==> src/rtl/spi_slave_responder_if.sv <==
// Host-side byte interface of the SPI responder: TX bytes in, RX bytes out,
// each with its own valid/ready handshake.
interface spi_slave_responder_if #(
  parameter int DATA_WIDTH = 8
);
  logic [DATA_WIDTH-1:0] tx_data_i;
  logic                  tx_valid_i;
  logic                  tx_ready_o;
  logic [DATA_WIDTH-1:0] rx_data_o;
  logic                  rx_valid_o;
  logic                  rx_ready_i;

  modport master (
    output tx_data_i, tx_valid_i, rx_ready_i,
    input  tx_ready_o, rx_data_o, rx_valid_o
  );

  modport slave (
    input  tx_data_i, tx_valid_i, rx_ready_i,
    output tx_ready_o, rx_data_o, rx_valid_o
  );
endinterface

==> src/rtl/spi_slave_responder.sv <==
// SPI target: oversamples ss/sclk/mosi in the PCLK domain, shifts one frame per
// select, and exchanges bytes with the host through a one-deep TX holding register.
module spi_slave_responder #(
  parameter int DATA_WIDTH  = 8,
  parameter int SYNC_STAGES = 2
) (
  input  logic PCLK,
  input  logic PRESET,
  input  logic cpol_i,
  input  logic cpha_i,
  input  logic lsbfe_i,
  input  logic ss_i,
  input  logic sclk_i,
  input  logic mosi_i,
  output logic miso_o,
  output logic miso_oe_o,
  output logic busy_o,
  output logic underrun_o,
  output logic overrun_o,
  output logic abort_o,
  input  logic clr_status_i,
  spi_slave_responder_if.slave host
);

  localparam int CW = $clog2(DATA_WIDTH + 1);
  localparam logic [CW-1:0] LAST_BIT = CW'(DATA_WIDTH - 1);

  typedef enum logic [1:0] {
    IDLE  = 2'd0,
    LOAD  = 2'd1,
    SHIFT = 2'd2,
    DONE  = 2'd3
  } state_t;

  state_t state, state_next;

  logic [SYNC_STAGES-1:0] ss_sync, sclk_sync, mosi_sync;
  logic ss_s, sclk_s, mosi_s, ss_prev, sclk_prev;
  logic sclk_rise, sclk_fall, sample_edge, drive_edge;
  logic do_load, do_sample, do_drive, do_done, do_abort;
  logic [CW-1:0] cnt;
  logic [DATA_WIDTH-1:0] tx_hold, tx_shift, rx_shift, load_word;

  assign ss_s   = ss_sync[SYNC_STAGES-1];
  assign sclk_s = sclk_sync[SYNC_STAGES-1];
  assign mosi_s = mosi_sync[SYNC_STAGES-1];

  // Synchroniser chains and edge-history flops; ss history clears low so a
  // select already asserted across reset is not mistaken for a new falling edge.
  always_ff @(posedge PCLK) begin
    if (PRESET) begin
      ss_sync   <= '0;
      sclk_sync <= '0;
      mosi_sync <= '0;
      ss_prev   <= 1'b0;
      sclk_prev <= 1'b0;
    end else begin
      ss_sync   <= {ss_sync[SYNC_STAGES-2:0], ss_i};
      sclk_sync <= {sclk_sync[SYNC_STAGES-2:0], sclk_i};
      mosi_sync <= {mosi_sync[SYNC_STAGES-2:0], mosi_i};
      ss_prev   <= ss_s;
      sclk_prev <= sclk_s;
    end
  end

  assign sclk_rise   = sclk_s & ~sclk_prev;
  assign sclk_fall   = ~sclk_s & sclk_prev;
  assign sample_edge = (cpol_i == cpha_i) ? sclk_rise : sclk_fall;
  assign drive_edge  = (cpol_i == cpha_i) ? sclk_fall : sclk_rise;
  assign load_word   = host.tx_ready_o ? '0 : tx_hold;

  // State register.
  always_ff @(posedge PCLK) begin
    if (PRESET) begin
      state <= IDLE;
    end else begin
      state <= state_next;
    end
  end

  // Next state and per-cycle datapath strobes.
  always_comb begin
    state_next = state;
    do_load    = 1'b0;
    do_sample  = 1'b0;
    do_drive   = 1'b0;
    do_done    = 1'b0;
    do_abort   = 1'b0;
    case (state)
      IDLE: begin
        if (ss_prev && !ss_s) state_next = LOAD;
        else                  state_next = IDLE;
      end
      LOAD: begin
        do_load    = 1'b1;
        state_next = SHIFT;
      end
      SHIFT: begin
        if (ss_s) begin
          do_abort   = 1'b1;
          state_next = IDLE;
        end else if (sample_edge) begin
          do_sample = 1'b1;
          if (cnt == LAST_BIT) state_next = DONE;
          else                 state_next = SHIFT;
        end else if (drive_edge && cnt != CW'(0) && cnt < CW'(DATA_WIDTH)) begin
          // The CPHA=1 leading edge arrives with cnt==0 and must not advance.
          do_drive = 1'b1;
        end else begin
          state_next = SHIFT;
        end
      end
      DONE: begin
        do_done = 1'b1;
        if (ss_s) state_next = IDLE;
        else      state_next = LOAD;
      end
      default: state_next = IDLE;
    endcase
  end

  // Shift registers, host handshakes, status flags and registered outputs.
  always_ff @(posedge PCLK) begin
    if (PRESET) begin
      tx_hold         <= '0;
      tx_shift        <= '0;
      rx_shift        <= '0;
      cnt             <= '0;
      miso_o          <= 1'b0;
      miso_oe_o       <= 1'b0;
      busy_o          <= 1'b0;
      underrun_o      <= 1'b0;
      overrun_o       <= 1'b0;
      abort_o         <= 1'b0;
      host.tx_ready_o <= 1'b1;
      host.rx_data_o  <= '0;
      host.rx_valid_o <= 1'b0;
    end else begin
      // A write landing in the LOAD cycle is kept for the following frame.
      if (host.tx_valid_i && host.tx_ready_o) begin
        tx_hold         <= host.tx_data_i;
        host.tx_ready_o <= 1'b0;
      end else if (do_load) begin
        host.tx_ready_o <= 1'b1;
      end
      if (do_load) begin
        tx_shift <= load_word;
        miso_o   <= lsbfe_i ? load_word[0] : load_word[DATA_WIDTH-1];
        cnt      <= '0;
      end
      if (do_sample) begin
        rx_shift <= lsbfe_i ? {mosi_s, rx_shift[DATA_WIDTH-1:1]}
                            : {rx_shift[DATA_WIDTH-2:0], mosi_s};
        cnt      <= cnt + CW'(1);
      end
      if (do_drive) begin
        tx_shift <= lsbfe_i ? {1'b0, tx_shift[DATA_WIDTH-1:1]}
                            : {tx_shift[DATA_WIDTH-2:0], 1'b0};
        miso_o   <= lsbfe_i ? tx_shift[1] : tx_shift[DATA_WIDTH-2];
      end
      if (do_done) begin
        host.rx_data_o  <= rx_shift;
        host.rx_valid_o <= 1'b1;
      end else if (host.rx_ready_i) begin
        host.rx_valid_o <= 1'b0;
      end
      if (do_load && host.tx_ready_o)  underrun_o <= 1'b1;
      else if (clr_status_i)           underrun_o <= 1'b0;
      if (do_done && host.rx_valid_o && !host.rx_ready_i) overrun_o <= 1'b1;
      else if (clr_status_i)                              overrun_o <= 1'b0;
      abort_o   <= do_abort;
      busy_o    <= (state_next != IDLE);
      miso_oe_o <= (state_next != IDLE);
    end
  end

endmodule

==> src/flat_wrapper.sv <==
// flat-port wrapper written by rule: the top's interface ports become plain ports
module spi_slave_responder_flat 
#(
  parameter int DATA_WIDTH  = 8,
  parameter int SYNC_STAGES = 2
)
  (PCLK, PRESET, cpol_i, cpha_i, lsbfe_i, ss_i, sclk_i, mosi_i, miso_o, miso_oe_o, busy_o, underrun_o, overrun_o, abort_o, clr_status_i, host_tx_data_i, host_tx_valid_i, host_rx_ready_i, host_tx_ready_o, host_rx_data_o, host_rx_valid_o);
  spi_slave_responder_if #(.DATA_WIDTH(DATA_WIDTH)) host_i ();
  input  logic PCLK;
  input  logic PRESET;
  input  logic cpol_i;
  input  logic cpha_i;
  input  logic lsbfe_i;
  input  logic ss_i;
  input  logic sclk_i;
  input  logic mosi_i;
  output logic miso_o;
  output logic miso_oe_o;
  output logic busy_o;
  output logic underrun_o;
  output logic overrun_o;
  output logic abort_o;
  input  logic clr_status_i;
  input wire logic [$bits(host_i.tx_data_i)-1:0] host_tx_data_i;
  input wire logic [$bits(host_i.tx_valid_i)-1:0] host_tx_valid_i;
  input wire logic [$bits(host_i.rx_ready_i)-1:0] host_rx_ready_i;
  output wire logic [$bits(host_i.tx_ready_o)-1:0] host_tx_ready_o;
  output wire logic [$bits(host_i.rx_data_o)-1:0] host_rx_data_o;
  output wire logic [$bits(host_i.rx_valid_o)-1:0] host_rx_valid_o;
  assign host_i.tx_data_i = host_tx_data_i;
  assign host_i.tx_valid_i = host_tx_valid_i;
  assign host_i.rx_ready_i = host_rx_ready_i;
  assign host_tx_ready_o = host_i.tx_ready_o;
  assign host_rx_data_o = host_i.rx_data_o;
  assign host_rx_valid_o = host_i.rx_valid_o;
  spi_slave_responder #(.DATA_WIDTH(DATA_WIDTH), .SYNC_STAGES(SYNC_STAGES)) u_core (.PCLK(PCLK), .PRESET(PRESET), .cpol_i(cpol_i), .cpha_i(cpha_i), .lsbfe_i(lsbfe_i), .ss_i(ss_i), .sclk_i(sclk_i), .mosi_i(mosi_i), .miso_o(miso_o), .miso_oe_o(miso_oe_o), .busy_o(busy_o), .underrun_o(underrun_o), .overrun_o(overrun_o), .abort_o(abort_o), .clr_status_i(clr_status_i), .host(host_i));
endmodule
==> config.mk <==
export PLATFORM = ihp-sg13g2
export DESIGN_NAME = spi_slave_responder_flat
export DESIGN_NICKNAME = d
export VERILOG_FILES = /design/src/rtl/spi_slave_responder_if.sv /design/src/rtl/spi_slave_responder.sv /design/src/flat_wrapper.sv
export SDC_FILE = /design/constraint.sdc
export NUM_CORES = 1
export LEC_CHECK = 0
export BUFFER_PORTS_ARGS = -buffer_cell sg13g2_buf_1
export CAP_MARGIN = 30
export CELL_PAD_IN_SITES_DETAIL_PLACEMENT = 0
export CELL_PAD_IN_SITES_GLOBAL_PLACEMENT = 1
export CORE_MARGIN = 20
export CORE_UTILIZATION = 45
export CTS_CLUSTER_SIZE = 5
export DETAILED_ROUTE_END_ITERATION = 16
export GPL_TIMING_DRIVEN = 0
export PLACE_DENSITY = 0.86
export SLEW_MARGIN = 20
export SYNTH_ARGS = -nofsm -noshare
export SYNTH_HDL_FRONTEND = slang
export SYNTH_SLANG_ARGS = --single-unit
export TNS_END_PERCENT = 20
==> constraint.sdc <==
create_clock -name PCLK -period 1.3 [get_ports PCLK]
set_input_delay 0.195 -clock PCLK [delete_from_list [all_inputs] [get_ports PCLK]]
set_output_delay 0.195 -clock PCLK [all_outputs]
set_load 0.05 [all_outputs]
==> impl_metrics.toml, run 1 <==
[clock_tree]
clock_latency_ns = 0.23
cts.path.max_buffers = 2
cts.sinks = 53
cts_buffers = 9
path_clk_slew_ns = 0.05
ctsRootBufferMaster = "buf_4"
tritoncts = "built"
cts_max_level = 3

[routing]
antenna_left = 0
firstDrtPassIters = 4
drtIter0Drc = 122
drc_errors = 0
vias = 2273
vias_per_cell = 5.56
routedWlPerCell_um = 21.9
routed_wl_um = 8970

[pwr]
p_leak_nw = 319
power.density_nw_per_um2 = 519
p_int_w = 0.00257
seqPwrFrac_pct = 73.8
p_switching_w = 0.000480
p_clk_share_pct = 20.0
vdd_drop_max_mv = 6.33
swShare_pct = 15.7
comb_power_share_pct = 6.2

[floorplan]
die_area_sq_um = 21000
pin_count = 35
die_y_um = 145
coreArea_sq_um = 10700
n_tap_cell = 0
start_util_pct = 46.4
rows = 27
die_width_um = 145

[grt]
track_usage_pct = 5.94
grtUsagemetal4_pct = 0
antenna_found_initial = 0
busiest_layer = "Metal2"
grt_pass1_vias = 2333
grt_max_degree = 9
gr-usage-metal3_pct = 9.38
use_metal2_pct = 15.1
gr-total-overflow = 0
grt_pass1_wl_um = 14200

[placed_design]
hpwl_um = 7040
place_ws_ns = -0.0846
placedCellCount = 396
postPlaceCellArea_sq_um = 5710
gp_congestion = 0.499
numPortBuffers = 34

[final_layout]
nNetsFinal = 427
design_area_sq_um = 5880
drive_gt1_share_pct = 6.11
fin_cells = 409
fin_util_pct = 55.0
areaGrowthSynthToFinish_pct = 18.5
antenna_cells = 0
n_fill_cell = 617

[synth]
synth-simple-area-share_pct = 26.5
synth_compound_area_share_pct = 10.7
yosys.area.top_type_share_pct = 52.4
synth_top_area_cell = "dfrbpq_1"
synth_area_sq_um = 4960
synth-seq-area-share_pct = 52.4
synth_area_per_cell_sq_um = 17.0
synth_area_leaders = "dfrbpq_1, nand2_1, a21oi_1, nor3_1, mux2_1"
synth_cells = 292
ys_warn_count = 1
ys_dominant_reg_cell = "dfrbpq_1"
ys_seq_elements = 53
synth_xor_area_share_pct = 0.586
synth_mux_area_share_pct = 4.80
synth_common_cells = "dfrbpq_1, nand2_1, a21oi_1"
synth.distinct_cells = 31
synth.most_common_cell = "dfrbpq_1"
synth_comb_area_leader = "simple AND/OR/NAND/NOR gates"

[timing]
setup_violations = 0
hold_viol = 0
drv_slew = 0
fmax_mhz = 821
rsz0062_at_grt = "false"
holdWs_ns = 0.0994
min_period_ns = 1.22
fin_crit_sh_pct = 93.6
tightest_slew_ns = 0.230
setup_ws_ns = 0.0826
max_slew_margin_pct = 90.8
clock_skew_ns = 0.00462
drv_fanout = 0

[run]
drv_cap = 0

[setup_path]
crit_chain = "nand2b_2, nor4_2, buf_8, buf_1, a221oi_1, nor3_2"
cp_slowest_stage_delay_ns = 0.22
worstPathRequired_ns = 1.41
critPathSlowestCell = "dfrbpq_1"
worstPathArrival_ns = 1.33
criticalPathCategory = "reg -> reg"
worstSetupStartpointType = "flop"
critPathMaxFanout = 8
end_kind = "flop"

[status]
status = "completed"

[hold_path]
min_path_type = "in -> reg"
metal layers:
metal	up-vias	wire length, um
Metal5	-	0
Metal4	0	331
Metal3	62	4080
Metal2	967	4560
Metal1	1244	-
per-stage QoR:
stage	TNS [ns]	power [W]
3_5_place_dp	-0.643	0.00247
4_1_cts	0	0.00307
2_1_floorplan	0	0.00241
5_1_grt	0	0.00316
6_report	0	0.00305
3_3_place_gp	0	0.00246
kinds of logic (layout without fill, tap and decap cells):
group           count (synthesis)  count (layout)
simple gates                  143             143
flops                          53              53
compound gates                 50              50
buf+inv                        30              95
mux                            13              13
xor+xnor                        2               2
other cells                     1              53
cell usage in the layout, fill, tap and decap left out, drive strengths merged:
cell,instances
buf,85
dfrbpq,53
nand2,40
or3,1
nand2b,10
mux2,13
or2,1
nand4,2
and2,7
inv,10
nor2,8
a22oi,2
nor3,29
xor2,1
tiehi,53
nor4,6
nand3b,2
and3,8
a221oi,13
a21oi,31
o21ai,4
or4,2
xnor2,1
nand3,3
nor2b,24
final timing paths:
check / from / end / slack [ns] / cells after the start
worst min register to register: u_core.mosi_sync[0] / u_core.mosi_sync[1] / 0.26 / 1
worst min-delay path: mosi_i / u_core.mosi_sync[0] / 0.1 / 2
worst max-delay path: u_core.state[0] / u_core.tx_shift[5] / 0.08 / 6
worst max register to register: u_core.state[0] / u_core.tx_shift[5] / 0.08 / 6
sequential cells by signal, summed over array words and instances, names as in the netlist, 2 cells and up:
name                   flops
u_core.tx_hold             8
u_core.cnt                 4
u_core.tx_shift            8
u_core.sclk_sync           2
u_core.rx_shift            8
u_core.mosi_sync           2
u_core.ss_sync             2
u_core.host.rx_data_o      8
u_core.state               2
area by class of cell:
| class | instances | area, sq um | area share (%) |
|---|---|---|---|
| sequential | 53 | 2600 | 44.2 |
| multi-input combinational | 208 | 2110 | 35.9 |
| timing repair buffer | 53 | 390 | 6.64 |
| tie | 53 | 385 | 6.55 |
| buffer | 23 | 207 | 3.52 |
| clock buffer | 9 | 131 | 2.22 |
| inverter | 7 | 38.1 | 0.649 |
| clock inverter | 3 | 16.3 | 0.278 |
power by group through the flow:
stage               logic (W)  clock network [W]  registers [W]
floorplan            0.000121                  0        0.00229
global placement     0.000173                  0        0.00228
detailed placement   0.000186                  0        0.00228
CTS                  0.000187           0.000636        0.00225
global route         0.000209           0.000698        0.00225
finish               0.000189           0.000610        0.00225
repair_timing:
action / in CTS / in global routing
hold buffers: 0 / 0
pin swaps: 1 / 1
resized for setup: 1 / 3
setup endpoints to repair: 7 / 11
cloned: 0 / 0
setup buffers: 1 / 0
worst max-delay path: cells and delay by family, from the launching register on:
kind / cells / cell delay [ns]
buffers and inverters: 2 / 0.28
AOI/OAI and AO/OA: 1 / 0.13
DFF: 1 / 0.22
and+or+nand+nor: 3 / 0.47
Power figures use the tool's default switching activity.
==> run 2: changes to the inputs <==
--- a/config.mk
+++ b/config.mk
@@ -5,12 +5,14 @@
 export SDC_FILE = /design/constraint.sdc
 export NUM_CORES = 1
 export LEC_CHECK = 0
-export BUFFER_PORTS_ARGS = -buffer_cell sg13g2_buf_1
+export BUFFER_PORTS_ARGS = -buffer_cell sg13g2_buf_4
 export CAP_MARGIN = 30
 export CELL_PAD_IN_SITES_DETAIL_PLACEMENT = 0
 export CELL_PAD_IN_SITES_GLOBAL_PLACEMENT = 1
+export CORE_ASPECT_RATIO = 2
 export CORE_MARGIN = 20
 export CORE_UTILIZATION = 45
+export CTS_BUF_LIST = sg13g2_buf_8
 export CTS_CLUSTER_SIZE = 5
 export DETAILED_ROUTE_END_ITERATION = 16
 export GPL_TIMING_DRIVEN = 0
==> impl_metrics.toml, run 2 (same netlist as run 1, synthesis figures left out) <==
[status]
status = "completed"

[placed_design]
place_ws_ns = -0.107
hpwl_um = 7980
numPortBuffers = 34
postPlaceCellArea_sq_um = 5960
gp_congestion = 0.501
placedCellCount = 396

[timing]
clock_skew_ns = 0.00306
hold_viol = 0
fmax_mhz = 819
max_slew_margin_pct = 90.9
drv_fanout = 0
setup_ws_ns = 0.0789
finalSetupTns_ns = 0
drv_slew = 0
min_period_ns = 1.22
fin_crit_sh_pct = 93.9
tightest_slew_ns = 0.227
rsz0062_at_grt = "false"
setup_violations = 0

[floorplan]
die_area_sq_um = 21500
coreArea_sq_um = 10600
n_tap_cell = 0
start_util_pct = 46.7
pin_count = 35
rows = 38
die_y_um = 188
die_width_um = 114

[clock_tree]
cts.path.max_buffers = 2
tritoncts = "built"
cts_max_level = 3
cts.sinks = 53
cts_hold_buf = 0
ctsRootBufferMaster = "buf_8"
cts_buffers = 9
path_clk_slew_ns = 0.03
clock_latency_ns = 0.18

[setup_path]
rr_startpoint = "u_core.state[1]"
reg2reg_slack_ns = 0.09
criticalPathCategory = "in -> reg"
worstPathArrival_ns = 1.28
end_kind = "flop"
reg2regPathDepth = 7
critPathMaxFanout = 8
rr_endpoint = "u_core.tx_shift[6]"
worstSetupStartpointType = "input port"
worstPathRequired_ns = 1.36

[pwr]
p_int_w = 0.00286
swShare_pct = 15.6
seqPwrFrac_pct = 66.9
vdd_drop_max_mv = 6.58
p_switching_w = 0.000528
comb_power_share_pct = 6.3
p_clk_share_pct = 26.8
power.density_nw_per_um2 = 545
p_leak_nw = 299

[final_layout]
design_area_sq_um = 6210
final_cell_mix = "dfrbpq_1, tiehi, nand2_1, buf_4, buf_1"
drive_gt1_share_pct = 14.7
antenna_cells = 0
fin_cells = 409
areaGrowthSynthToFinish_pct = 25.2
nNetsFinal = 427

[routing]
vias = 2345
vias_per_cell = 5.73
drtIter0Drc = 192
routedWlPerCell_um = 24.1
drc_errors = 0
antenna_left = 0
firstDrtPassIters = 4
routed_wl_um = 9870

[grt]
gr-total-overflow = 0
track_usage_pct = 6.90
grt_max_degree = 9
grt_pass1_vias = 2304
antenna_found_initial = 0
grt_pass1_wl_um = 15800

[run]
drv_cap = 0

[hold_path]
min_to = "u_core.sclk_sync[0]"
min-delay-start = "sclk_i"
holdPathStages = 2
min_path_type = "in -> reg"
run 2: layout make-up:
class / count / area, sq um
plain buffers: 23 / 209
clock buffers: 9 / 212
clock inverters: 3 / 16.3
fillers: 605 / 4410
inverters: 7 / 38.1
multi-input cells: 208 / 2110
flip-flops and latches: 53 / 2600
tie cells: 53 / 385
repair buffers: 53 / 637
run 2: critical path: stages:
cell      delay [ns]
buf_4           0.07
xor2_1          0.18
mux2_2          0.27
buf_2           0.12
buf_1           0.16
a221oi_1        0.22
nor3_2          0.06
run 2: metal layers:
layer	share of wire [%]	vias to the layer above	wire length [um]	GRT usage, %
Metal5	0.10	-	10	0
Metal4	5.8	4	572	0
Metal3	33	98	3210	7.89
Metal2	62	1004	6070	21.0
Metal1	-	1239	-	-
run 2: stage by stage:
step | hold WS (ns) | total power (W) | util (%)
3_5_place_dp | 0.252 | 0.00250 | 56.1
3_3_place_gp | 0.248 | 0.00248 | 54.9
4_1_cts | 0.155 | 0.00341 | 58.3
2_1_floorplan | 0.246 | 0.00241 | -
5_1_grt | 0.144 | 0.00350 | 58.4
6_report | 0.166 | 0.00338 | 58.4
run 2: what timing repair did:
| item | in CTS | in global routing |
|---|---|---|
| setup buffers | 1 | 0 |
| hold endpoints to repair | 0 | 0 |
| gates cloned | 0 | 0 |
| setup endpoints to repair | 6 | 12 |
| pin swaps | 1 | 0 |
| resized for setup | 0 | 5 |
run 2: worst max path at each step:
stage	start	end	slack (ns)	cells past startpoint
detailed placement	cpol_i	u_core.tx_shift[5]	-0.11	7
global route	u_core.state[1]	u_core.tx_shift[6]	0.009	7
floorplan	cpha_i	u_core.tx_shift[2]	0.25	5
finish	cpol_i	u_core.tx_shift[5]	0.08	7
global placement	cpol_i	u_core.tx_shift[2]	0.04	6
CTS	u_core.state[0]	u_core.rx_shift[6]	0.04	7
run 2: power by group through the flow:
stage	clock (W)	combinational [W]	sequential (W)
floorplan	0	0.000121	0.00229
global placement	0	0.000195	0.00228
detailed placement	0	0.000211	0.00228
CTS	0.000938	0.000212	0.00226
global route	0.000997	0.000237	0.00226
finish	0.000908	0.000213	0.00226
==> run 3: changes to the inputs <==
--- a/config.mk
+++ b/config.mk
@@ -16,7 +16,7 @@
 export CTS_CLUSTER_SIZE = 5
 export DETAILED_ROUTE_END_ITERATION = 16
 export GPL_TIMING_DRIVEN = 0
-export PLACE_DENSITY = 0.86
+export PLACE_DENSITY = 0.81
 export SLEW_MARGIN = 20
 export SYNTH_ARGS = -nofsm -noshare
 export SYNTH_HDL_FRONTEND = slang
==> impl_metrics.toml, run 3 (same netlist as run 1, synthesis figures left out) <==
[grt]
grt_pass1_vias = 2341
antenna_found_initial = 0
track_usage_pct = 7.07
grt_max_degree = 9
gr-total-overflow = 0
grt_pass1_wl_um = 16000

[setup_path]
critPathMaxFanout = 8
worstPathArrival_ns = 1.26
worstSetupStartpointType = "input port"
worstPathRequired_ns = 1.35
end_kind = "flop"
criticalPathCategory = "in -> reg"

[status]
status = "completed"

[final_layout]
antenna_cells = 0
design_area_sq_um = 6210
areaGrowthSynthToFinish_pct = 25.3
final_cell_mix = "dfrbpq_1, tiehi, nand2_1, buf_4, a21oi_1"
n_fill_cell = 593
fin_util_pct = 58.5
drive_gt1_share_pct = 15.4
fin_cells = 409
nNetsFinal = 427

[timing]
tightest_slew_ns = 0.225
max_slew_margin_pct = 91.0
fmax_mhz = 831
clock_skew_ns = 0.00299
finalSetupTns_ns = 0
hold_viol = 0
drv_slew = 0
min_period_ns = 1.20
drv_fanout = 0
setup_violations = 0
rsz0062_at_grt = "false"
fin_crit_sh_pct = 92.6

[clock_tree]
cts.sinks = 53
tritoncts = "built"
cts_hold_buf = 0
cts_max_level = 3
path_clk_slew_ns = 0.03
clock_latency_ns = 0.18
ctsRootBufferMaster = "buf_8"
cts.path.max_buffers = 2
cts_buffers = 9

[routing]
firstDrtPassIters = 4
antenna_left = 0
vias_per_cell = 5.76
dr_wl_metal4_um = 1020
routedWlPerCell_um = 24.5
drc_errors = 0
routed_wl_um = 10000
drtIter0Drc = 162
wl_metal3_um = 3240
metal2Wirelength_um = 5780
vias = 2356

[floorplan]
n_tap_cell = 0
coreArea_sq_um = 10600
pin_count = 35
start_util_pct = 46.7
die_y_um = 188
rows = 38
die_area_sq_um = 21500
die_width_um = 114

[placed_design]
hpwl_um = 8050
placedCellCount = 396
numPortBuffers = 34
gp_congestion = 0.488
postPlaceCellArea_sq_um = 5960

[hold_path]
min_path_type = "in -> reg"

[pwr]
power.density_nw_per_um2 = 546
vdd_drop_max_mv = 5.55
p_leak_nw = 301

[run]
drv_cap = 0
==> run 3: final timing paths <==
| path | startpoint | endpoint | slack [ns] | cells past startpoint |
|---|---|---|---|---|
| worst min register to register | u_core.sclk_sync[0] | u_core.sclk_sync[1] | 0.26 | 1 |
| worst max register to register | u_core.host.tx_ready_o | u_core.tx_shift[5] | 0.12 | 6 |
| worst min-delay path | mosi_i | u_core.mosi_sync[0] | 0.16 | 2 |
| worst max-delay path | cpol_i | u_core.rx_shift[3] | 0.1 | 8 |
==> run 3: area by class of cell <==
cell class / count / area, sq um / area share, %
clock inverter: 3 / 16.3 / 0.263
inverter: 7 / 38.1 / 0.613
timing repair buffer: 53 / 642 / 10.3
sequential: 53 / 2600 / 41.8
multi-input combinational: 208 / 2110 / 34.0
clock buffer: 9 / 212 / 3.42
buffer: 23 / 209 / 3.36
tie: 53 / 385 / 6.19
==> run 3: per-stage QoR <==
step	total power, W	setup slack [ns]	hold slack, ns
finish	0.00339	0.0968	0.164
global route	0.00351	0.00627	0.142
CTS	0.00342	0.00443	0.151
detailed placement	0.00250	-0.0937	0.253
global placement	0.00248	0.0301	0.249
floorplan	0.00241	0.249	0.246
==> run 3: per-layer routing <==
layer	vias up	part of all wire [%]	GRT usage, %
Metal3	107	32	8.01
Metal4	0	10	0.388
Metal5	-	0	0
Metal1	1251	-	-
Metal2	998	58	21.3
==> run 3: power breakdown <==
part / total, W / switching (W) / internal [W]
sequential: 0.00226 / 0.0000166 / 0.00225
clock: 0.000913 / 0.000397 / 0.000516
combinational: 0.000214 / 0.000120 / 0.0000933
total: 0.00339 / 0.000534 / 0.00286
==> run 3: timing repair <==
action	4_1_cts	5_1_grt
endpoints found under the setup margin	6	15
pin swaps	1	0
hold endpoints to repair	0	0
gates resized for setup	0	8
setup buffers	1	0
==> run 3: worst max-delay path, stage by stage <==
cell	delay (ns)
buf_4	0.07
xor2_1	0.19
mux2_1	0.20
buf_2	0.11
buf_2	0.10
buf_1	0.16
nor3_1	0.17
nor3_1	0.06
